## src/rtl/proc_pkg.sv

```systemverilog
// Shared definitions for the multicycle processor: opcode constants,
// control-state encoding and a small decode helper.
package proc_pkg;

  typedef enum logic [1:0] {
    T0 = 2'd0,
    T1 = 2'd1,
    T2 = 2'd2,
    T3 = 2'd3
  } state_t;

  localparam logic [2:0] OP_MV   = 3'b000;
  localparam logic [2:0] OP_MVI  = 3'b001;
  localparam logic [2:0] OP_ADD  = 3'b010;
  localparam logic [2:0] OP_SUB  = 3'b011;
  localparam logic [2:0] OP_AND  = 3'b100;
  localparam logic [2:0] OP_OR   = 3'b101;
  localparam logic [2:0] OP_MVNZ = 3'b110;
  localparam logic [2:0] OP_NOP  = 3'b111;

  function automatic logic is_alu(input logic [2:0] op);
    return (op == OP_ADD) || (op == OP_SUB) || (op == OP_AND) || (op == OP_OR);
  endfunction

endpackage

```

## src/rtl/proc_regfile.sv

```systemverilog
// General register file: one write port, one bus read port and one debug
// read port. Indices at or above NREG read as zero and ignore writes.
module proc_regfile
  import proc_pkg::*;
#(
  parameter int DATA_W = 16,
  parameter int NREG   = 8
) (
  input  logic              clock,
  input  logic              resetn,
  input  logic              we,
  input  logic [2:0]        waddr,
  input  logic [DATA_W-1:0] wdata,
  input  logic [2:0]        raddr,
  output logic [DATA_W-1:0] rdata,
  input  logic [2:0]        dbg_sel,
  output logic [DATA_W-1:0] dbg_data
);

  logic [DATA_W-1:0] regs_r [NREG];

  // Register storage; an out-of-range write address matches no entry.
  always_ff @(posedge clock or negedge resetn) begin
    if (!resetn) begin
      for (int i = 0; i < NREG; i++) begin
        regs_r[i] <= '0;
      end
    end else begin
      for (int i = 0; i < NREG; i++) begin
        if (we && (waddr == 3'(i))) begin
          regs_r[i] <= wdata;
        end
      end
    end
  end

  // Bus-side read port.
  always_comb begin
    rdata = '0;
    for (int i = 0; i < NREG; i++) begin
      if (raddr == 3'(i)) begin
        rdata = regs_r[i];
      end
    end
  end

  // Observation read port.
  always_comb begin
    dbg_data = '0;
    for (int i = 0; i < NREG; i++) begin
      if (dbg_sel == 3'(i)) begin
        dbg_data = regs_r[i];
      end
    end
  end

endmodule

```

## src/rtl/proc_multiciclo.sv

```systemverilog
// Multicycle processor: control FSM, instruction register, ALU operand and
// result registers, nz flag and a multiplexed internal bus.
module proc_multiciclo
  import proc_pkg::*;
#(
  parameter int DATA_W = 16,
  parameter int NREG   = 8
) (
  input  logic              clock,
  input  logic              resetn,
  input  logic              run,
  input  logic [DATA_W-1:0] din,
  output logic              done,
  output logic [DATA_W-1:0] bus,
  input  logic [2:0]        dbg_sel,
  output logic [DATA_W-1:0] dbg_data
);

  state_t            state_r, next_state_s;
  logic [8:0]        ir_r;
  logic [DATA_W-1:0] a_r, g_r;
  logic              nz_r;

  logic [2:0]        op_s, rx_s, ry_s;
  logic [DATA_W-1:0] bus_s, alu_s, rdata_s;
  logic [2:0]        raddr_s;
  logic              rf_we_s, done_s, ld_ir_s, ld_a_s, ld_g_s;

  assign op_s = ir_r[8:6];
  assign rx_s = ir_r[5:3];
  assign ry_s = ir_r[2:0];

  proc_regfile #(
    .DATA_W(DATA_W),
    .NREG  (NREG)
  ) u_regfile (
    .clock   (clock),
    .resetn  (resetn),
    .we      (rf_we_s),
    .waddr   (rx_s),
    .wdata   (bus_s),
    .raddr   (raddr_s),
    .rdata   (rdata_s),
    .dbg_sel (dbg_sel),
    .dbg_data(dbg_data)
  );

  // Control sequencing: bus source, load enables and next state per step.
  always_comb begin
    next_state_s = state_r;
    bus_s        = '0;
    done_s       = 1'b0;
    rf_we_s      = 1'b0;
    raddr_s      = ry_s;
    ld_ir_s      = 1'b0;
    ld_a_s       = 1'b0;
    ld_g_s       = 1'b0;
    case (state_r)
      T0: begin
        if (run) begin
          ld_ir_s      = 1'b1;
          next_state_s = T1;
        end else begin
          next_state_s = T0;
        end
      end
      T1: begin
        case (op_s)
          OP_MV: begin
            bus_s        = rdata_s;
            rf_we_s      = 1'b1;
            done_s       = 1'b1;
            next_state_s = T0;
          end
          OP_MVI: begin
            bus_s        = din;
            rf_we_s      = 1'b1;
            done_s       = 1'b1;
            next_state_s = T0;
          end
          OP_MVNZ: begin
            bus_s        = rdata_s;
            rf_we_s      = nz_r;
            done_s       = 1'b1;
            next_state_s = T0;
          end
          OP_NOP: begin
            done_s       = 1'b1;
            next_state_s = T0;
          end
          default: begin
            raddr_s      = rx_s;
            bus_s        = rdata_s;
            ld_a_s       = 1'b1;
            next_state_s = T2;
          end
        endcase
      end
      T2: begin
        bus_s        = rdata_s;
        ld_g_s       = 1'b1;
        next_state_s = T3;
      end
      T3: begin
        bus_s        = g_r;
        rf_we_s      = 1'b1;
        done_s       = 1'b1;
        next_state_s = T0;
      end
      default: begin
        next_state_s = T0;
      end
    endcase
  end

  // ALU: second operand is whatever the bus carries during T2.
  always_comb begin
    case (op_s)
      OP_ADD:  alu_s = a_r + bus_s;
      OP_SUB:  alu_s = a_r - bus_s;
      OP_AND:  alu_s = a_r & bus_s;
      OP_OR:   alu_s = a_r | bus_s;
      default: alu_s = '0;
    endcase
  end

  // State, instruction and ALU registers.
  always_ff @(posedge clock or negedge resetn) begin
    if (!resetn) begin
      state_r <= T0;
      ir_r    <= 9'd0;
      a_r     <= '0;
      g_r     <= '0;
      nz_r    <= 1'b0;
    end else begin
      state_r <= next_state_s;
      if (ld_ir_s) begin
        ir_r <= din[8:0];
      end
      if (ld_a_s) begin
        a_r <= bus_s;
      end
      if (ld_g_s && is_alu(op_s)) begin
        g_r  <= alu_s;
        nz_r <= (alu_s != '0);
      end
    end
  end

  assign bus  = bus_s;
  assign done = done_s;

endmodule

```

## config.mk

```make
export PLATFORM = ihp-sg13g2
export DESIGN_NAME = proc_multiciclo
export DESIGN_NICKNAME = d
export VERILOG_FILES = /design/src/rtl/proc_pkg.sv /design/src/rtl/proc_regfile.sv /design/src/rtl/proc_multiciclo.sv
export SDC_FILE = /design/constraint.sdc
export NUM_CORES = 1
export LEC_CHECK = 0
export BUFFER_PORTS_ARGS = -buffer_cell sg13g2_buf_2
export CAP_MARGIN = 20
export CORE_MARGIN = 17
export CORE_UTILIZATION = 55
export DETAILED_ROUTE_END_ITERATION = 10
export PLACE_DENSITY = 0.85
export SYNTH_ARGS = -nofsm -noshare
export SYNTH_HDL_FRONTEND = slang
export SYNTH_SLANG_ARGS = --single-unit
```

## constraint.sdc

```tcl
create_clock -name clock -period 7.5 [get_ports clock]
set_input_delay 0.75 -clock clock [delete_from_list [all_inputs] [get_ports clock]]
set_output_delay 0.75 -clock clock [all_outputs]
set_load 0.02 [all_outputs]
```

==> results.py, run 1 <==
metrics = {
    "worst_hold_path": {
        "hold_path_depth": 2,
        "hold_path.class": "flip-flop to flip-flop",
    },
    "synth": {
        "synthFlopType": "dfrbpq_1",
        "synth_top_cells_by_count": "dfrbpq_1 (172), nor2_1 (159), a21oi_1 (158)",
        "syn_avg_cell_area_um2": 15.40,
        "netlist_area_mm2": 0.02002,
        "synth_warnings": 1,
        "synth.area.top_cells": "dfrbpq_1 (42%), a21oi_1 (7.2%), mux2_1 (6.3%)",
        "synth.most_common_cell": "dfrbpq_1",
        "syn_inst": 1300,
        "synth_cell_types": 37,
        "syn_nets": 1322,
        "yosysTopAreaCell": "dfrbpq_1",
        "synth_top_area_share": 0.4208,
        "yosysSeqAreaShare": 0.4208,
        "synth_seq_cells": 172,
    },
    "floorplanning": {
        "die_area_mm2": 0.05054,
        "num_rows": 49,
        "num_tap_cells": 0,
        "die_h_um": 224.8,
        "die_w_um": 224.8,
        "coreArea_mm2": 0.03521,
        "boundaryPins": 55,
        "start_util": 0.5687,
    },
    "clocking": {
        "cts_hold_buf": 0,
        "clk_pin_slew_ps": 30,
        "cts_setup_buffers": 0,
        "cts_root_buf": "buf_8",
        "clockBufferDepth": 3,
        "cts.htree.levels": 5,
        "tritoncts": "done",
        "clk_latency_ps": 380,
        "cts.repair.resized": 0,
        "clock_sinks": 172,
        "cts_buffers": 49,
    },
    "layout": {
        "fin_nets": 1451,
        "drive_gt1_frac": 0.08200,
        "num_antenna_cells": 0,
        "areaGrowthSynthToFinish_pct": 10.15,
    },
    "global_route": {
        "grt_usage": 0.1204,
        "grt_pass1_vias": 10160,
        "grt-ovfl-total": 0,
        "grt_max_degree": 17,
        "antenna_found_initial": 0,
        "grt_pass1_wl_um": 71590,
    },
    "sta": {
        "fin_skew_ps": 21.09,
        "setup_viol_count_final": 0,
        "fmax_mhz": 234.0,
        "drv_fanout": 1,
        "rsz0062_at_grt": "no",
        "finalCriticalPeriod_ps": 4274,
        "tightestPinTransition_ps": 617.1,
        "tns_ps": 0,
        "slew_violations": 0,
        "fin_crit_sh": 0.5698,
        "hold_viol_final": 0,
        "max_slew_margin": 0.7539,
    },
    "placement": {
        "dp_hpwl_um": 35020,
        "gp_congestion": 0.5241,
        "port_buffers": 54,
    },
    "detailed_routing": {
        "ant_nets": 0,
        "avgRoutedWirePerCell_um": 32.57,
        "vias_per_cell": 7.386,
        "drtIter0Drc": 846,
        "drcViolationCount": 0,
        "routed_wl_um": 46870,
        "drt_first_pass_iters": 5,
        "vias": 10630,
    },
    "critical_path": {
        "worst-path-max-fanout": 8,
        "r2r.worst_path.cells": 21,
        "arrival_ps": 4510,
        "crit_type": "flip-flop to flip-flop",
        "critPathRequiredTime_ps": 7730,
        "start_kind": "flip-flop",
        "end_kind": "flip-flop",
    },
    "run": {
        "maxCapViolCount": 0,
    },
    "run_status": {
        "violations": "max-fanout violations",
        "status": "complete, but fails checks",
    },
}
## layer usage
metal / up-vias / routed length, um / GRT usage
Metal1: 5021 / - / -
Metal2: 4978 / 21920 / 0.2943
Metal3: 598 / 20620 / 0.1890
Metal4: 32 / 4111 / 0.01036
Metal5: - / 215 / 0.0006129
## final cells by class
class	instances	area, um^2
clock inverters	12	65.32
clock buffers	49	1504
multi-input cells	953	10220
flip-flops and latches	172	8426
fillers	1786	13150
inverters	54	295.7
repair buffers	199	1542
## critical path, cell delays in order (launching register included)
cell      delay, ps
dfrbpq_1        180
buf_1           170
nand2b_2        180
buf_1           180
buf_1           170
o21ai_1         290
a221oi_1        170
nor4_2          200
nand4_1         180
o21ai_1         210
nand4_1         350
and2_1          180
mux2_1          200
nand2_1         120
nor4_1          200
nor4_2          110
o21ai_1         310
nor3_1          110
nor4_1          200
mux2_1          220
nor4_2          140
a22oi_1          80
## worst paths after layout
check	startpoint	endpoint	slack [ps]
min	g_r[3]	g_r[3]	280
min in group asynchronous	resetn	a_r[12]	600
max reg2reg	state_r[0]	nz_r	3230
max in group asynchronous	resetn	u_regfile.regs_r[34]	5470
min reg2reg	g_r[3]	g_r[3]	280
max	state_r[0]	nz_r	3230
## flip-flops by register name (all words and copies together) (netlist names)
signal	flops
ir_r	9
nz_r	1
g_r	16
a_r	16
state_r	2
u_regfile.regs_r	128
## layout by cell type (no fill, tap or decap), types with 27 or more instances in the layout
master / instances
mux2_1: 69
buf_8: 33
and2_1: 32
xnor2_1: 30
a21oi_1: 158
o21ai_1: 116
a22oi_1: 53
nand2_1: 90
buf_2: 54
dfrbpq_1: 172
nor2_1: 159
nand3_1: 27
a221oi_1: 30
buf_1: 145
inv_1: 65
## kinds of logic (layout without fill, tap and decap cells)
logic type                count (synthesis)  count (layout)  synth area share
xor gates and xnor gates                 34              34           0.02465
AOI/OAI and AO/OA                       380             380            0.1894
and+or+nand+nor                         450             450            0.1958
DFF                                     172             172            0.4208
buffers and inverters                   175             314           0.06869
muxes                                    89              89            0.1006
## per-stage QoR
stage / util / worst slack [ps] / area (um^2) / instances / hold slack [ps]
6_report: 0.6265 / 3226 / 22060 / 1439 / 281.2
5_1_grt: 0.6265 / 2875 / 22060 / 1439 / 293.5
4_1_cts: 0.6265 / 3279 / 22060 / 1439 / 282.8
3_5_place_dp: 0.5819 / 3357 / 20490 / 1378 / 275.8
3_3_place_gp: 0.5819 / 3490 / 20490 / 1378 / 272.3
2_1_floorplan: - / 4222 / 20020 / 1300 / 261.6
Power of run 1 is left out: the tool's default activity adds up to more than one toggle a clock period on the data nets, which glitch-free logic cannot reach.
==> inputs of run 2 (changes only) <==
--- a/config.mk
+++ b/config.mk
@@ -5,12 +5,13 @@
 export SDC_FILE = /design/constraint.sdc
 export NUM_CORES = 1
 export LEC_CHECK = 0
+export ABC_AREA = 1
 export BUFFER_PORTS_ARGS = -buffer_cell sg13g2_buf_2
 export CAP_MARGIN = 20
 export CORE_MARGIN = 17
 export CORE_UTILIZATION = 55
 export DETAILED_ROUTE_END_ITERATION = 10
-export PLACE_DENSITY = 0.85
+export PLACE_DENSITY = 0.86
 export SYNTH_ARGS = -nofsm -noshare
 export SYNTH_HDL_FRONTEND = slang
 export SYNTH_SLANG_ARGS = --single-unit
==> constraint.sdc (replaced) <==
create_clock -name clock -period 4 [get_ports clock]
set_input_delay 0.4 -clock clock [delete_from_list [all_inputs] [get_ports clock]]
set_output_delay 0.4 -clock clock [all_outputs]
set_load 0.02 [all_outputs]
==> results.py, run 2 <==
metrics = {
    "run_status": {
        "status": "complete, but fails checks",
        "violations": "max-fanout violations",
    },
    "sta": {
        "setup_viol_count_final": 0,
        "drv_fanout": 1,
        "slew_violations": 0,
        "fin_skew_ps": 22.08,
        "finalCriticalPeriod_ps": 3726,
        "tightestPinTransition_ps": 780.9,
        "max_slew_margin": 0.6886,
        "hold_viol_final": 0,
        "fmax_mhz": 268.4,
        "fin_crit_sh": 0.9316,
    },
    "clocking": {
        "clk_latency_ps": 380,
        "clk_pin_slew_ps": 30,
        "cts_buffers": 49,
        "cts_hold_buf": 0,
        "clock_sinks": 172,
        "cts_root_buf": "buf_8",
        "cts.htree.levels": 5,
        "tritoncts": "done",
        "clockBufferDepth": 3,
    },
    "layout": {
        "drive_gt1_frac": 0.1251,
        "fin_cells": 1367,
        "top_register": "u_regfile.regs_r",
        "fin_nets": 1379,
        "mostFrequentLayoutCell": "nor2_1",
        "reg.largest.list": "u_regfile.regs_r: 128 flops, a_r: 16 flops, g_r: 16 flops",
        "largest_reg_flops": 128,
        "num_antenna_cells": 0,
        "areaGrowthSynthToFinish_pct": 13.30,
        "final_cell_mix": "nor2_1 (201), a21oi_1 (172), dfrbpq_1 (172), a22oi_1 (130), buf_1 (128)",
    },
    "global_route": {
        "grt_pass1_vias": 9467,
        "grt_pass1_wl_um": 65150,
        "antenna_found_initial": 0,
        "grt_usage": 0.1227,
        "grt_max_degree": 17,
        "grt-ovfl-total": 0,
    },
    "synth": {
        "syn_avg_cell_area_um2": 14.68,
        "synth_cell_types": 32,
        "synth.most_common_cell": "nor2_1",
        "yosysTopAreaCell": "dfrbpq_1",
        "syn_nets": 1222,
        "yosysSeqAreaShare": 0.4785,
        "synth_top_area_share": 0.4785,
        "synth_top_cells_by_count": "nor2_1 (201), a21oi_1 (173), dfrbpq_1 (172)",
        "synth_seq_cells": 172,
        "synth.area.top_cells": "dfrbpq_1 (48%), a21oi_1 (8.9%), nor2_1 (8.3%)",
        "netlist_area_mm2": 0.01761,
        "syn_inst": 1200,
        "synth_warnings": 1,
        "synthFlopType": "dfrbpq_1",
    },
    "placement": {
        "dp_hpwl_um": 30940,
        "placed_cells": 1296,
        "gp_congestion": 0.4946,
        "port_buffers": 54,
    },
    "detailed_routing": {
        "drcViolationCount": 0,
        "avgRoutedWirePerCell_um": 30.71,
        "vias": 9791,
        "routed_wl_um": 41980,
        "vias_per_cell": 7.162,
        "drtIter0Drc": 805,
        "drt_first_pass_iters": 5,
        "ant_nets": 0,
    },
    "critical_path": {
        "crit_path_max_incr_delay_ps": 230,
        "start_kind": "flip-flop",
        "cp_slowest_cell": "dfrbpq_1",
        "end_kind": "flip-flop",
        "critPathRequiredTime_ps": 4240,
        "crit_type": "flip-flop to flip-flop",
        "arrival_ps": 3960,
        "worst-path-max-fanout": 8,
    },
    "floorplanning": {
        "die_w_um": 213.0,
        "num_tap_cells": 0,
        "die_area_mm2": 0.04535,
        "boundaryPins": 55,
        "die_h_um": 213.0,
        "start_util": 0.5673,
        "num_rows": 46,
        "coreArea_mm2": 0.03105,
    },
    "worst_hold_path": {
        "hold_path.class": "primary input to flip-flop",
    },
    "run": {
        "maxCapViolCount": 0,
    },
}
==> run 2: per-stage QoR <==
step	setup slack, ps	setup TNS [ps]	instance area (um^2)	utilization	hold WS (ps)
2_1_floorplan	990.5	0	17610	-	275.2
3_3_place_gp	439.7	0	18300	0.5894	291.8
3_5_place_dp	274.0	0	18300	0.5894	298.0
4_1_cts	162.3	0	19870	0.6400	215.9
5_1_grt	-22.15	-40.04	19960	0.6428	196.9
6_report	273.7	0	19960	0.6428	235.2
==> run 2: final timing paths <==
check                        start              endpoint  slack [ps]  cells after the start
setup reg to reg           ir_r[7]               g_r[15]         270                     33
hold / removal              din[2]               ir_r[2]         240                      2
setup / recovery           ir_r[7]               g_r[15]         270                     33
max in group asynchronous   resetn  u_regfile.regs_r[96]        2690                      5
hold reg to reg            a_r[12]               a_r[12]         300                      2
min in group asynchronous   resetn  u_regfile.regs_r[73]         280                      1
==> run 2: cell type report <==
type / count / area, um^2
Fill cell: 1570 / 11090
Sequential cell: 172 / 8426
Multi-Input combinational cell: 862 / 8011
Clock buffer: 49 / 1504
Timing Repair Buffer: 188 / 1473
Inverter: 84 / 477.2
Clock inverter: 12 / 65.32
==> run 2: kinds of logic after synthesis <==
logic type	Yosys count	synth area share
compound gates	341	0.1908
mux	21	0.02164
flops	172	0.4785
simple gates	480	0.2254
buf+inv	166	0.06718
xor+xnor	20	0.01649
==> run 2: per-layer routing <==
layer / up-vias / wire length [um] / share of wire / track usage
Metal1: 4589 / - / - / -
Metal2: 4540 / 20400 / 0.49 / 0.3076
Metal3: 631 / 17600 / 0.42 / 0.1842
Metal4: 31 / 3805 / 0.091 / 0.01361
Metal5: - / 177 / 0.0042 / 0
==> run 2: worst max-delay path: cells and delay by family, from the launching register on <==
| kind | cells | cell delay (ps) |
|---|---|---|
| buf+inv | 6 | 770 |
| xor+xnor | 2 | 330 |
| flops | 1 | 230 |
| compound gates | 3 | 340 |
| simple gates | 22 | 1920 |
==> run 2: timing repair <==
item                                    4_1_cts  5_1_grt
setup buffers                                 0       10
resized for setup                             0        5
endpoints found under the setup margin        0        5
Power of run 2 is left out for the same reason.
==> inputs of run 3 (changes only) <==
--- a/config.mk
+++ b/config.mk
@@ -12,6 +12,7 @@
 export CORE_UTILIZATION = 55
 export DETAILED_ROUTE_END_ITERATION = 10
 export PLACE_DENSITY = 0.86
+export SETUP_SLACK_MARGIN = 0.5
 export SYNTH_ARGS = -nofsm -noshare
 export SYNTH_HDL_FRONTEND = slang
 export SYNTH_SLANG_ARGS = --single-unit
==> results.py, run 3 (synthesized netlist as in run 2, its figures left out) <==
metrics = {
    "run_status": {
        "status": "complete, but fails checks",
        "violations": "max-fanout violations",
    },
    "critical_path": {
        "reg2reg_to": "g_r[15]",
        "cp_slowest_cell": "dfrbpq_2",
        "r2r-start": "ir_r[8]",
        "crit_family": "simple AND/OR/NAND/NOR gates",
        "start_kind": "flip-flop",
        "crit_type": "flip-flop to flip-flop",
        "arrival_ps": 3880,
        "critPathBufInv": 6,
        "r2r.worst_path.cells": 38,
        "crit_path_start": "ir_r[8]",
        "worst-path-max-fanout": 6,
        "end_kind": "flip-flop",
        "crit_path_max_incr_delay_ps": 200,
        "r2r_slack_ps": 370,
        "crit_path_frequent_cell": "nand2_2",
        "critPathRequiredTime_ps": 4240,
    },
    "detailed_routing": {
        "drt_first_pass_iters": 7,
        "ant_nets": 0,
        "drcViolationCount": 0,
        "routed_wl_um": 44380,
        "vias": 10340,
        "avgRoutedWirePerCell_um": 30.86,
        "vias_per_cell": 7.193,
        "drtIter0Drc": 1101,
    },
    "sta": {
        "rsz0062_at_grt": "yes",
        "fmax_mhz": 275.1,
        "drv_fanout": 1,
        "fin_skew_ps": 15.63,
        "slew_violations": 0,
        "finalCriticalPeriod_ps": 3635,
        "tightestPinTransition_ps": 800.8,
        "setup_viol_count_final": 0,
        "max_slew_margin": 0.6806,
        "tns_ps": 0,
        "fin_crit_sh": 0.9087,
        "hold_viol_final": 0,
    },
    "layout": {
        "reg.largest.list": "u_regfile.regs_r: 128 flops, a_r: 16 flops, g_r: 16 flops",
        "areaGrowthSynthToFinish_pct": 17.08,
        "num_antenna_cells": 0,
        "final_cell_mix": "nor2_1 (195), buf_1 (189), a21oi_1 (170), dfrbpq_1 (169), a22oi_1 (130)",
        "mostFrequentLayoutCell": "nor2_1",
        "drive_gt1_frac": 0.1433,
        "fin_nets": 1450,
        "largest_reg_flops": 128,
        "top_register": "u_regfile.regs_r",
    },
    "global_route": {
        "grt_max_degree": 17,
        "grt_pass1_wl_um": 65500,
        "antenna_found_initial": 0,
        "grt_pass1_vias": 9502,
        "grt-ovfl-total": 0,
        "grt_usage": 0.1234,
    },
    "floorplanning": {
        "coreArea_mm2": 0.03105,
        "num_tap_cells": 0,
        "num_rows": 46,
        "boundaryPins": 55,
        "die_h_um": 213.0,
        "start_util": 0.5673,
        "die_area_mm2": 0.04535,
        "die_w_um": 213.0,
    },
    "clocking": {
        "cts.htree.levels": 5,
        "clk_pin_slew_ps": 30,
        "cts_hold_buf": 0,
        "tritoncts": "done",
        "clk_latency_ps": 380,
        "cts_root_buf": "buf_8",
        "cts_buffers": 49,
        "clockBufferDepth": 3,
        "clock_sinks": 172,
    },
    "worst_hold_path": {
        "hold_end": "ir_r[2]",
        "min_from": "din[2]",
        "hold_path_depth": 2,
        "hold_path.class": "primary input to flip-flop",
    },
    "placement": {
        "gp_congestion": 0.4946,
        "dp_hpwl_um": 30940,
        "port_buffers": 54,
    },
    "run": {
        "maxCapViolCount": 0,
    },
}
run 3: cell count changes in the layout (fill, tap and decap cells not counted), moves of 3 or more:
cell,change
buf_2,+6
nand2_1,-5
dfrbpq_2,+3
inv_1,-5
buf_1,+61
nor2b_1,-3
nor2b_2,+3
dfrbpq_1,-3
buf_8,+3
nand2_2,+5
nor2_1,-6
nor2_2,+6
inv_2,+5
run 3: cell type report:
class / instances / area [um^2]
clock inverters: 12 / 65.32
clock buffers: 49 / 1504
multi-input cells: 862 / 8080
fillers: 1502 / 10430
flip-flops and latches: 172 / 8432
repair buffers: 259 / 2056
inverters: 84 / 486.3
run 3: metrics by stage:
step	setup slack, ps	hold slack, ps	instance area, um^2	cells	utilization
after CTS	518.7	215.9	19970	1368	0.6432
after global routing	177.9	196.9	20620	1438	0.6642
after global placement	439.7	291.8	18300	1296	0.5894
after detailed placement	274.0	298.0	18300	1296	0.5894
after floorplan	990.5	275.2	17610	1200	-
final	365.3	228.9	20620	1438	0.6642
run 3: worst max path at each step:
| stage | endpoint | slack, ps | cells past startpoint |
|---|---|---|---|
| after floorplan | nz_r | 990 | 35 |
| after global placement | nz_r | 440 | 33 |
| after detailed placement | nz_r | 270 | 30 |
| after CTS | g_r[15] | 520 | 32 |
| after global routing | nz_r | 180 | 35 |
| final | g_r[15] | 370 | 38 |
run 3: metal layers:
layer,GRT usage,routed length (um),up-vias
Metal1,-,-,4737
Metal3,0.1855,18200,794
Metal4,0.01390,4893,41
Metal2,0.3086,21070,4772
Metal5,0,217,-
run 3: what timing repair did:
action,4_1_cts,5_1_grt
setup buffers,11,70
endpoints found under the setup margin,5,7
resized for setup,9,37
pin swaps,7,30
run 3: worst register-to-register path, delay by kind of cell (launching register included):
kind	cells	stage delay [ps]
flip-flops	1	200
AND/OR/NAND/NOR	27	2260
XOR/XNOR	2	270
AO/OA/AOI/OAI	3	190
buffers and inverters	6	560
Power of run 3 is left out for the same reason.
